<file path="config.mk">
export PLATFORM = asap7
export DESIGN_NAME = count_pulse_gen_flat
export DESIGN_NICKNAME = d
export VERILOG_FILES = /design/src/rtl/cpg_pkg.sv /design/src/rtl/count_pulse_gen_if.sv /design/src/rtl/btn_sync_edge.sv /design/src/rtl/count_pulse_gen.sv /design/src/flat_wrapper.sv
export SDC_FILE = /design/constraint.sdc
export NUM_CORES = 1
export LEC_CHECK = 0
export BUFFER_PORTS_ARGS = -buffer_cell BUFx2_ASAP7_75t_R
export CORE_MARGIN = 1.5
export CORE_UTILIZATION = 52
export CORNER = BC
export DETAILED_ROUTE_END_ITERATION = 8
export PLACE_DENSITY_LB_ADDON = 0.2
export SYNTH_ARGS = -nofsm -noshare
export SYNTH_HDL_FRONTEND = slang
export SYNTH_SLANG_ARGS = --single-unit
</file>
<file path="constraint.sdc">
# times in ps, capacitances in fF
create_clock -name CLK -period 168 [get_ports CLK]
set_input_delay 25.2 -clock CLK [delete_from_list [all_inputs] [get_ports CLK]]
set_output_delay 25.2 -clock CLK [all_outputs]
set_load 1 [all_outputs]
</file>
<file path="src/rtl/cpg_pkg.sv">
// Shared constants for the count pulse generator:
// FSM encodings, default timing, LED decode.
package cpg_pkg;

  localparam int PULSE_HI_DEF = 4;
  localparam int PULSE_LO_DEF = 4;

  localparam logic [1:0] ST_IDLE = 2'd0;
  localparam logic [1:0] ST_HIGH = 2'd1;
  localparam logic [1:0] ST_LOW  = 2'd2;
  localparam logic [1:0] ST_FIN  = 2'd3;

  function automatic logic [2:0] therm(
    input logic [1:0] c
  );
    logic [2:0] t;
    unique case (c)
      2'd0: t = 3'b000;
      2'd1: t = 3'b001;
      2'd2: t = 3'b011;
      default: t = 3'b111;
    endcase
    return t;
  endfunction

endpackage

</file>
<file path="src/rtl/count_pulse_gen_if.sv">
// Button, count and status bundle for
// count_pulse_gen.
interface count_pulse_gen_if;
  logic       SW_START;
  logic [1:0] CNT;
  logic       PULSE;
  logic       BUSY;
  logic       DONE;
  logic [2:0] LED;

  modport master (
    output SW_START, CNT,
    input  PULSE, BUSY, DONE, LED
  );

  modport slave (
    input  SW_START, CNT,
    output PULSE, BUSY, DONE, LED
  );
endinterface

</file>
<file path="src/rtl/btn_sync_edge.sv">
// Active-low button synchronizer with a
// registered falling-edge strobe.
module btn_sync_edge (
  input  logic clk,
  input  logic rst_n,
  input  logic btn_n,
  output logic fall
);

  logic s1_q, s1_d;
  logic s2_q, s2_d;
  logic prev_q, prev_d;
  logic v1_q, v1_d;
  logic v2_q, v2_d;
  logic armed_q, armed_d;
  logic fall_q, fall_d;

  // v1/v2 mark when s2 holds a real sample;
  // arming needs a genuine release first, so a
  // button held through reset never fires.
  always_comb begin
    s1_d    = btn_n;
    s2_d    = s1_q;
    prev_d  = s2_q;
    v1_d    = 1'b1;
    v2_d    = v1_q;
    armed_d = armed_q | (v2_q & s2_q);
    fall_d  = armed_q & prev_q & ~s2_q;
  end

  always_ff @(posedge clk or negedge rst_n) begin
    if (!rst_n) begin
      s1_q    <= 1'b1;
      s2_q    <= 1'b1;
      prev_q  <= 1'b1;
      v1_q    <= 1'b0;
      v2_q    <= 1'b0;
      armed_q <= 1'b0;
      fall_q  <= 1'b0;
    end else begin
      s1_q    <= s1_d;
      s2_q    <= s2_d;
      prev_q  <= prev_d;
      v1_q    <= v1_d;
      v2_q    <= v2_d;
      armed_q <= armed_d;
      fall_q  <= fall_d;
    end
  end

  assign fall = fall_q;

endmodule

</file>
<file path="src/rtl/count_pulse_gen.sv">
// Emits CNT unary pulses per button press,
// with busy/done status and a thermometer LED.
module count_pulse_gen
  import cpg_pkg::*;
#(
  parameter int PULSE_HI = PULSE_HI_DEF,
  parameter int PULSE_LO = PULSE_LO_DEF
) (
  input  logic CLK,
  input  logic RSTN,
  count_pulse_gen_if.slave bus
);

  localparam logic [7:0] HI_LD = 8'(PULSE_HI - 1);
  localparam logic [7:0] LO_LD = 8'(PULSE_LO - 1);

  logic       start;
  logic [1:0] state_q, state_d;
  logic [7:0] tmr_q, tmr_d;
  logic [1:0] rem_q, rem_d;
  logic [2:0] led_q, led_d;
  logic       pulse_q, pulse_d;
  logic       busy_q, busy_d;
  logic       done_q, done_d;
  logic       tdone;

  btn_sync_edge u_sync (
    .clk   (CLK),
    .rst_n (RSTN),
    .btn_n (bus.SW_START),
    .fall  (start)
  );

  always_comb begin
    state_d = state_q;
    rem_d   = rem_q;
    led_d   = led_q;
    tdone   = (tmr_q == 8'd0);
    tmr_d   = tdone ? tmr_q : tmr_q - 8'd1;
    unique case (1'b1)
      (state_q == ST_IDLE): begin
        if (start) begin
          rem_d = bus.CNT;
          led_d = therm(bus.CNT);
          if (bus.CNT == 2'd0) begin
            state_d = ST_FIN;
            tmr_d   = 8'd0;
          end else begin
            state_d = ST_HIGH;
            tmr_d   = HI_LD;
          end
        end
      end
      (state_q == ST_HIGH): begin
        if (tdone) begin
          state_d = ST_LOW;
          tmr_d   = LO_LD;
          rem_d   = rem_q - 2'd1;
        end
      end
      (state_q == ST_LOW): begin
        if (tdone) begin
          if (rem_q != 2'd0) begin
            state_d = ST_HIGH;
            tmr_d   = HI_LD;
          end else begin
            state_d = ST_FIN;
            tmr_d   = 8'd0;
          end
        end
      end
      default: begin
        state_d = ST_IDLE;
        tmr_d   = 8'd0;
      end
    endcase
    pulse_d = (state_d == ST_HIGH);
    busy_d  = (state_d != ST_IDLE);
    done_d  = (state_d == ST_FIN);
  end

  always_ff @(posedge CLK or negedge RSTN) begin
    if (!RSTN) begin
      state_q <= ST_IDLE;
      tmr_q   <= 8'd0;
      rem_q   <= 2'd0;
      led_q   <= 3'b000;
      pulse_q <= 1'b0;
      busy_q  <= 1'b0;
      done_q  <= 1'b0;
    end else begin
      state_q <= state_d;
      tmr_q   <= tmr_d;
      rem_q   <= rem_d;
      led_q   <= led_d;
      pulse_q <= pulse_d;
      busy_q  <= busy_d;
      done_q  <= done_d;
    end
  end

  assign bus.PULSE = pulse_q;
  assign bus.BUSY  = busy_q;
  assign bus.DONE  = done_q;
  assign bus.LED   = led_q;

endmodule

</file>
<file path="src/flat_wrapper.sv">
// flat-port wrapper written by rule: the top's interface ports become plain ports
module count_pulse_gen_flat import cpg_pkg::*;
#(
  parameter int PULSE_HI = PULSE_HI_DEF,
  parameter int PULSE_LO = PULSE_LO_DEF
)
  (CLK, RSTN, bus_SW_START, bus_CNT, bus_PULSE, bus_BUSY, bus_DONE, bus_LED);
  count_pulse_gen_if bus_i ();
  input  logic CLK;
  input  logic RSTN;
  input wire logic [$bits(bus_i.SW_START)-1:0] bus_SW_START;
  input wire logic [$bits(bus_i.CNT)-1:0] bus_CNT;
  output wire logic [$bits(bus_i.PULSE)-1:0] bus_PULSE;
  output wire logic [$bits(bus_i.BUSY)-1:0] bus_BUSY;
  output wire logic [$bits(bus_i.DONE)-1:0] bus_DONE;
  output wire logic [$bits(bus_i.LED)-1:0] bus_LED;
  assign bus_i.SW_START = bus_SW_START;
  assign bus_i.CNT = bus_CNT;
  assign bus_PULSE = bus_i.PULSE;
  assign bus_BUSY = bus_i.BUSY;
  assign bus_DONE = bus_i.DONE;
  assign bus_LED = bus_i.LED;
  count_pulse_gen #(.PULSE_HI(PULSE_HI), .PULSE_LO(PULSE_LO)) u_core (.CLK(CLK), .RSTN(RSTN), .bus(bus_i));
endmodule
</file>
==> flow_metrics.tcl, run 1 <==
set metrics [dict create \
    ant_nets 0 \
    drt-pass1-iter-count 2 \
    relSlewSlack 0.742 \
    numCtsBuffers 3 \
    setup_viol 0 \
    rsz0062_at_grt "false" \
    hold_ws_ps 7.04 \
    grt_pass1_wl_um 444 \
    r2r.worst_path.cells 4 \
    critPathBufInv 0 \
    vias_per_cell 5.55 \
    power_leakage_uw 0.0102 \
    yosys-top-cells-area "DFFASRHQNx1 (57%), AND2x2 (5.2%), OA21x2 (4.9%), AND3x1 (3.7%), INVx1 (3.4%)" \
    tritoncts "done" \
    hold_path_class "in2async" \
    drv_slew 0 \
    cp_common_cell "AND4x2" \
    dp_hpwl_um 206 \
    grt_overflow 0 \
    grt_max_degree 26 \
    end_kind "flop" \
    port_buffers 10 \
    synth.distinct_cells 21 \
    regArea_sq_um 9.48 \
    drtIter0Drc 17 \
    clk_pin_slew_ps 30 \
    root_buffer "BUFx2" \
    grt_pass1_vias 1046 \
    cts_sinks 25 \
    max-cap-violations 0 \
    worst_path_max_delay_cell "DFFASRHQNx1" \
    fmax_mhz 6120 \
    fp.dieH_um 8.67 \
    core-area_sq_um 30.3 \
    cp.depth 4 \
    crit_chain "AND4x2, AND4x2, OA211x2, OR3x2" \
    layout.nets 162 \
    fin_setup_tns_ps 0 \
    ys_seq_area_frac 0.568 \
    pin_count 11 \
    clock_skew_ps 3.29 \
    hold_viol 0 \
    std_cell_rows 20 \
    post-synth-top-area-cell "DFFASRHQNx1" \
    clockBufferDepth 2 \
    wl_um 253 \
    wl_per_cell_um 1.29 \
    min_period_over_period 0.973 \
    reg2reg_from "u_core.tmr_q[3]$_DFF_PN0_" \
    die_w_um 8.67 \
    avgSynthCellArea_sq_um 0.162 \
    fill_cells 159 \
    synth_cells 103 \
    synth_warnings 1 \
    worst_setup_path_start_kind "flop" \
    areaGrowthSynthToFinish_pct 27.4 \
    dr_wl_m3_um 134 \
    via_count 1087 \
    htree_levels 1 \
    synth_area_sq_um 16.7 \
    drive_above_1_share 0.385 \
    crit_path_max_incr_delay_ps 50 \
    synth_top_area_share 0.568 \
    worstSetupPathType "reg2reg" \
    worstSkewPairLatency_ps 36 \
    grt_usage 0.0443 \
    crit_fanout 9 \
    multi_input_area_sq_um 6.47 \
    antenna_cells 0 \
    drt_drc_violations_left 0 \
    r2r_setup_slack_ps 5 \
    worst_pin_slew_ps 82.6 \
    gp_congestion 0.478 \
    fin_crit_ps 163 \
    synth_seq_cells 25 \
    crit_family "simple AND/OR/NAND/NOR gates" \
    die-area_sq_um 75.1 \
    initial_core_util 0.550 \
    arrival_ps 188 \
    ir_drop_uv 25300 \
    outcome "finished, final reports clean" \
    powerDensity_nw_per_um2 45700 \
    r2r-end "u_core.rem_q[1]$_DFFE_PN0P_" \
    critPathRequiredTime_ps 193 \
    wl_m4_um 16 \
    wl_m2_um 95 \
]
-- worst reg2reg max path, delay by kind of cell, from the launching register on --
| family | cells | stage delay [ps] |
|---|---|---|
| DFF | 1 | 50 |
| and+or+nand+nor | 3 | 82 |
| AOI/OAI and AO/OA | 1 | 20 |
-- final cells by class --
cell class,count,area share
tie cells,26,0.0535
clock buffers,4,0.0212
repair buffers,25,0.0939
inverters,13,0.0267
multi-input cells,63,0.304
well taps,40,0.0548
flip-flops and latches,25,0.446
-- synth_stat cells --
library cell,n
AND4x1,3
AND4x2,2
NOR2x1,4
DFFASRHQNx1,25
OR3x2,1
INVx1,13
AO21x1,6
AO221x2,1
NAND2x1,5
AND3x1,7
NOR3x1,3
AOI21x1,2
OAI21x1,1
AND2x2,10
OR2x2,1
BUFx6f,1
OR3x1,2
TIEHIx1,1
OA211x2,4
OA21x2,8
XNOR2x2,3
-- worst max-delay path by stage --
stage | end | start | slack (ps)
after CTS | u_core.tmr_q[1]$_DFF_PN0_ | u_core.tmr_q[3]$_DFF_PN0_ | 6
final | u_core.rem_q[1]$_DFFE_PN0P_ | u_core.tmr_q[3]$_DFF_PN0_ | 5
after global routing | u_core.tmr_q[1]$_DFF_PN0_ | u_core.tmr_q[3]$_DFF_PN0_ | 1
after global placement | u_core.tmr_q[1]$_DFF_PN0_ | u_core.tmr_q[3]$_DFF_PN0_ | 2
after detailed placement | u_core.tmr_q[1]$_DFF_PN0_ | u_core.tmr_q[3]$_DFF_PN0_ | 2
after floorplan | u_core.tmr_q[6]$_DFF_PN0_ | u_core.tmr_q[0]$_DFF_PN0_ | 4
-- cell usage in the layout, fill, tap and decap left out, types with 4 or more instances in the layout --
master	count
DFFASRHQNx1	25
BUFx2	16
OA211x2	4
NAND2x1	5
OA21x2	8
NOR2x1	4
AND3x1	7
AO21x1	6
INVx1	13
AND2x2	10
BUFx3	12
TIEHIx1	26
-- timing repair --
| item | CTS | global route |
|---|---|---|
| hold buffers | 3 | 0 |
| setup endpoints to repair | 5 | 0 |
| endpoints found under the hold margin | 23 | 0 |
| setup buffers | 0 | 0 |
| resized for setup | 1 | 0 |
-- kinds of logic after synthesis --
logic type,after synthesis,synth area share
buf+inv,14,0.0428
xor+xnor,3,0.0288
flops,25,0.568
simple gates,38,0.219
compound gates,22,0.139
other cells,1,0.00262
-- stage by stage --
stage	setup WS, ps	power (uW)	area, sq um	utilization	std cells
after floorplan	3.80	728	17.8	-	128
after global placement	2.00	839	20.6	0.679	189
after detailed placement	2.04	848	20.6	0.679	189
after CTS	5.70	977	21.3	0.701	196
after global routing	1.19	1010	21.3	0.701	196
final	4.53	973	21.3	0.701	196
-- sequential cells by signal (all words and copies together), names as in the netlist --
name,count
u_core.bus.PULSE,1
u_core.u_sync.armed_q,1
u_core.state_q,2
u_core.u_sync.prev_q,1
u_core.u_sync.v1_q,1
u_core.u_sync.v2_q,1
u_core.bus.BUSY,1
u_core.tmr_q,8
u_core.u_sync.fall,1
u_core.rem_q,2
u_core.bus.DONE,1
u_core.bus.LED,3
u_core.u_sync.s1_q,1
u_core.u_sync.prev_d,1
-- layer usage --
| layer | global-route usage | vias up | share of wire |
|---|---|---|---|
| M1 | - | 424 | - |
| M4 | 0.0117 | 11 | 0.063 |
| M6 | 0 | 0 | 0 |
| M5 | 0.0146 | 0 | 0.028 |
| M7 | 0 | - | 0 |
| M2 | 0.0950 | 598 | 0.38 |
| M3 | 0.0932 | 54 | 0.53 |
-- where the power goes --
group | internal [uW] | switching, uW
registers | 294 | 43.7
clock network | 64.9 | 65.7
logic | 282 | 223
total | 641 | 332
Note: power is estimated with default switching activity, not from simulation.
==> run 2, diff against run 1 <==
--- a/config.mk
+++ b/config.mk
@@ -6,11 +6,15 @@
 export NUM_CORES = 1
 export LEC_CHECK = 0
 export BUFFER_PORTS_ARGS = -buffer_cell BUFx2_ASAP7_75t_R
+export CELL_PAD_IN_SITES_DETAIL_PLACEMENT = 0
+export CELL_PAD_IN_SITES_GLOBAL_PLACEMENT = 1
 export CORE_MARGIN = 1.5
-export CORE_UTILIZATION = 52
+export CORE_UTILIZATION = 43
 export CORNER = BC
 export DETAILED_ROUTE_END_ITERATION = 8
 export PLACE_DENSITY_LB_ADDON = 0.2
 export SYNTH_ARGS = -nofsm -noshare
 export SYNTH_HDL_FRONTEND = slang
+export SYNTH_HIERARCHICAL = 1
+export SYNTH_MINIMUM_KEEP_SIZE = 0
 export SYNTH_SLANG_ARGS = --single-unit
==> run 2 against run 1 <==
  * Fmax about the same
  * Critical path depth unchanged
  * Die area increased by 16%
  * First-iteration DRC count increased to 4.2 times the previous value
  * Flip-flop and latch count unchanged
  * Clock skew increased by 0.80 ps
  * Setup slack about the same
  * Sequential power increased by 5%
  * Sequential share of layout area increased by 0.092 points
  * Register-to-register slack about the same
  * Synthesized cell count increased by 4.9%
  * Area after synthesis increased by 2.9%
==> flow_metrics.tcl, run 2 <==
set metrics [dict create \
    outcome "finished, final reports clean" \
    wl_m4_um 18 \
    internal_power_uw 595 \
    gp_congestion 0.483 \
    fin_setup_tns_ps 0 \
    r2r.worst_path.cells 4 \
    cts_setup_buffers 0 \
    holdBufCountCts 3 \
    worstSetupPathType "reg2reg" \
    drv_slew 0 \
    critPathBufInv 0 \
    globalRoutem3Util 0.0827 \
    post-synth-top-area-cell "DFFASRHQNx1" \
    tritoncts "done" \
    crit_path_max_incr_delay_ps 54 \
    cts_sinks 25 \
    final_common_cell "TIEHIx1" \
    dp.cells 192 \
    p_comb_frac 0.508 \
    worst_path_max_delay_cell "DFFASRHQNx1" \
    power_leakage_uw 0.0101 \
    use_m4 0.0144 \
    die_w_um 9.32 \
    powerDensity_nw_per_um2 43700 \
    drt_drc_violations_left 0 \
    worst_pin_slew_ps 80.9 \
    setup_viol 0 \
    wl_per_cell_um 1.32 \
    grt_usage 0.0400 \
    grt_overflow 0 \
    areaGrowthSynthToFinish_pct 23.6 \
    synth.most_common_cell "DFFASRHQNx1" \
    worstSkewPairLatency_ps 38 \
    largest_reg_flops 8 \
    initial_core_util 0.462 \
    wl_m2_um 109 \
    clock_skew_ps 4.09 \
    grt_max_degree 26 \
    multi_input_area_sq_um 6.46 \
    relSlewSlack 0.747 \
    crit_fanout 4 \
    switching_power_uw 332 \
    via_count 1080 \
    cp.depth 4 \
    drtIter0Drc 72 \
    max-cap-violations 0 \
    synth.distinct_cells 28 \
    hold_path_depth 2 \
    port_buffers 10 \
    grt_pass1_vias 1063 \
    layout.nets 161 \
    synth_cells 108 \
    busiest_layer "M2" \
    avgSynthCellArea_sq_um 0.159 \
    cts-resized-gates 0 \
    ys_seq_area_frac 0.552 \
    critPathRequiredTime_ps 195 \
    fin_cells 199 \
    dr_wl_m3_um 131 \
    swShare 0.358 \
    worst_setup_path_start_kind "flop" \
    wl_um 263 \
    hold_viol 0 \
    fin_crit_ps 164 \
    dp_hpwl_um 201 \
    min_period_over_period 0.973 \
    power_uw 927 \
    vias_per_cell 5.43 \
    fp.dieH_um 9.32 \
    synth_warnings 34 \
    ant_nets 0 \
    drt-pass1-iter-count 4 \
    pin_count 11 \
    synth_area_sq_um 17.2 \
    yosys-top-cells-area "DFFASRHQNx1 (55%), OA21x2 (5.9%), AND2x2 (4.6%), INVx1 (3.8%), AND3x1 (3.6%)" \
    drive_above_1_share 0.368 \
    grt_pass1_wl_um 461 \
    numCtsBuffers 3 \
    final_cell_mix "TIEHIx1 (26), DFFASRHQNx1 (25), BUFx2 (16), INVx1 (15)" \
    p_seq_frac 0.383 \
    hold_path_class "in2reg" \
    crit_chain "AND5x1, AND2x2, AO32x1, AO21x1" \
    ys_top_cells_by_count "DFFASRHQNx1 (25), INVx1 (15), OA21x2 (10)" \
    dp_slack_ps 9.26 \
    setup_slack_ps 4.49 \
    clockBufferDepth 2 \
    ir_drop_uv 11900 \
    synth-main-ff-cell "DFFASRHQNx1" \
    end_kind "flop" \
    rsz0062_at_grt "false" \
    clockPowerShare 0.109 \
    clk_pin_slew_ps 33 \
    max_flop_register "u_core/tmr_q" \
    async_flop_share 1.00 \
    root_buffer "BUFx2" \
    synth_top_area_share 0.552 \
    fill_cells 205 \
    std_cell_rows 22 \
    htree_levels 1 \
    fmax_mhz 6120 \
    crit_family "simple AND/OR/NAND/NOR gates" \
    synth_seq_cells 25 \
    antenna_cells 0 \
    core-area_sq_um 37.2 \
    regArea_sq_um 9.48 \
    die-area_sq_um 86.9 \
    gr-usage-m2 0.0861 \
    arrival_ps 191 \
]
==> run 2: final timing paths <==
check                                              from                             end  slack, ps
setup / recovery              u_core/tmr_q[3]$_DFF_PN0_      u_core/bus.PULSE$_DFF_PN0_          4
hold / removal                               bus_CNT[0]     u_core/rem_q[0]$_DFFE_PN0P_          3
setup reg to reg              u_core/tmr_q[3]$_DFF_PN0_      u_core/bus.PULSE$_DFF_PN0_          4
hold reg to reg            u_core/u_sync/v1_q$_DFF_PN0_    u_core/u_sync/v2_q$_DFF_PN0_         31
max in group asynchronous                          RSTN  u_core/u_sync/prev_q$_DFF_PN1_        123
min in group asynchronous                          RSTN   u_core/bus.LED[1]$_DFFE_PN0P_          5
==> run 2: through the flow <==
stage	util	cell area (sq um)	hold WS [ps]
floorplan	-	18.2	-0.592
global placement	0.556	20.7	26.3
detailed placement	0.556	20.7	26.4
CTS	0.571	21.2	3.33
global route	0.571	21.2	1.64
finish	0.571	21.2	3.42
==> run 2: cell families (layout without fill, tap and decap cells) <==
kind of cell           Yosys count  after routing  share of synthesized area
buffers and inverters           20             43                     0.0671
other                            2             26                    0.00509
AO/OA/AOI/OAI                   23             23                      0.143
XOR/XNOR                         2              2                     0.0187
flip-flops                      25             25                      0.552
AND/OR/NAND/NOR                 36             36                      0.214
==> run 2: layout make-up <==
cell class,instances,area share
clock inverter,1,0.00412
clock buffer,3,0.0103
tap,44,0.0604
sequential,25,0.446
timing repair buffer,23,0.0859
tie,26,0.0536
inverter,16,0.0350
multi-input combinational,61,0.304
==> run 2: power by group through the flow <==
stage | Combinational, uW | Clock (uW) | Sequential [uW]
floorplan | 391 | 0 | 357
global route | 494 | 109 | 360
global placement | 467 | 0 | 362
finish | 471 | 101 | 355
CTS | 472 | 103 | 356
detailed placement | 468 | 0 | 362
==> run 2: routing by layer <==
metal  vias up  share of wire
M3          42           0.50
M1         424              -
M6           0              0
M2         606           0.41
M5           0          0.015
M4           8          0.068
M7           -              0
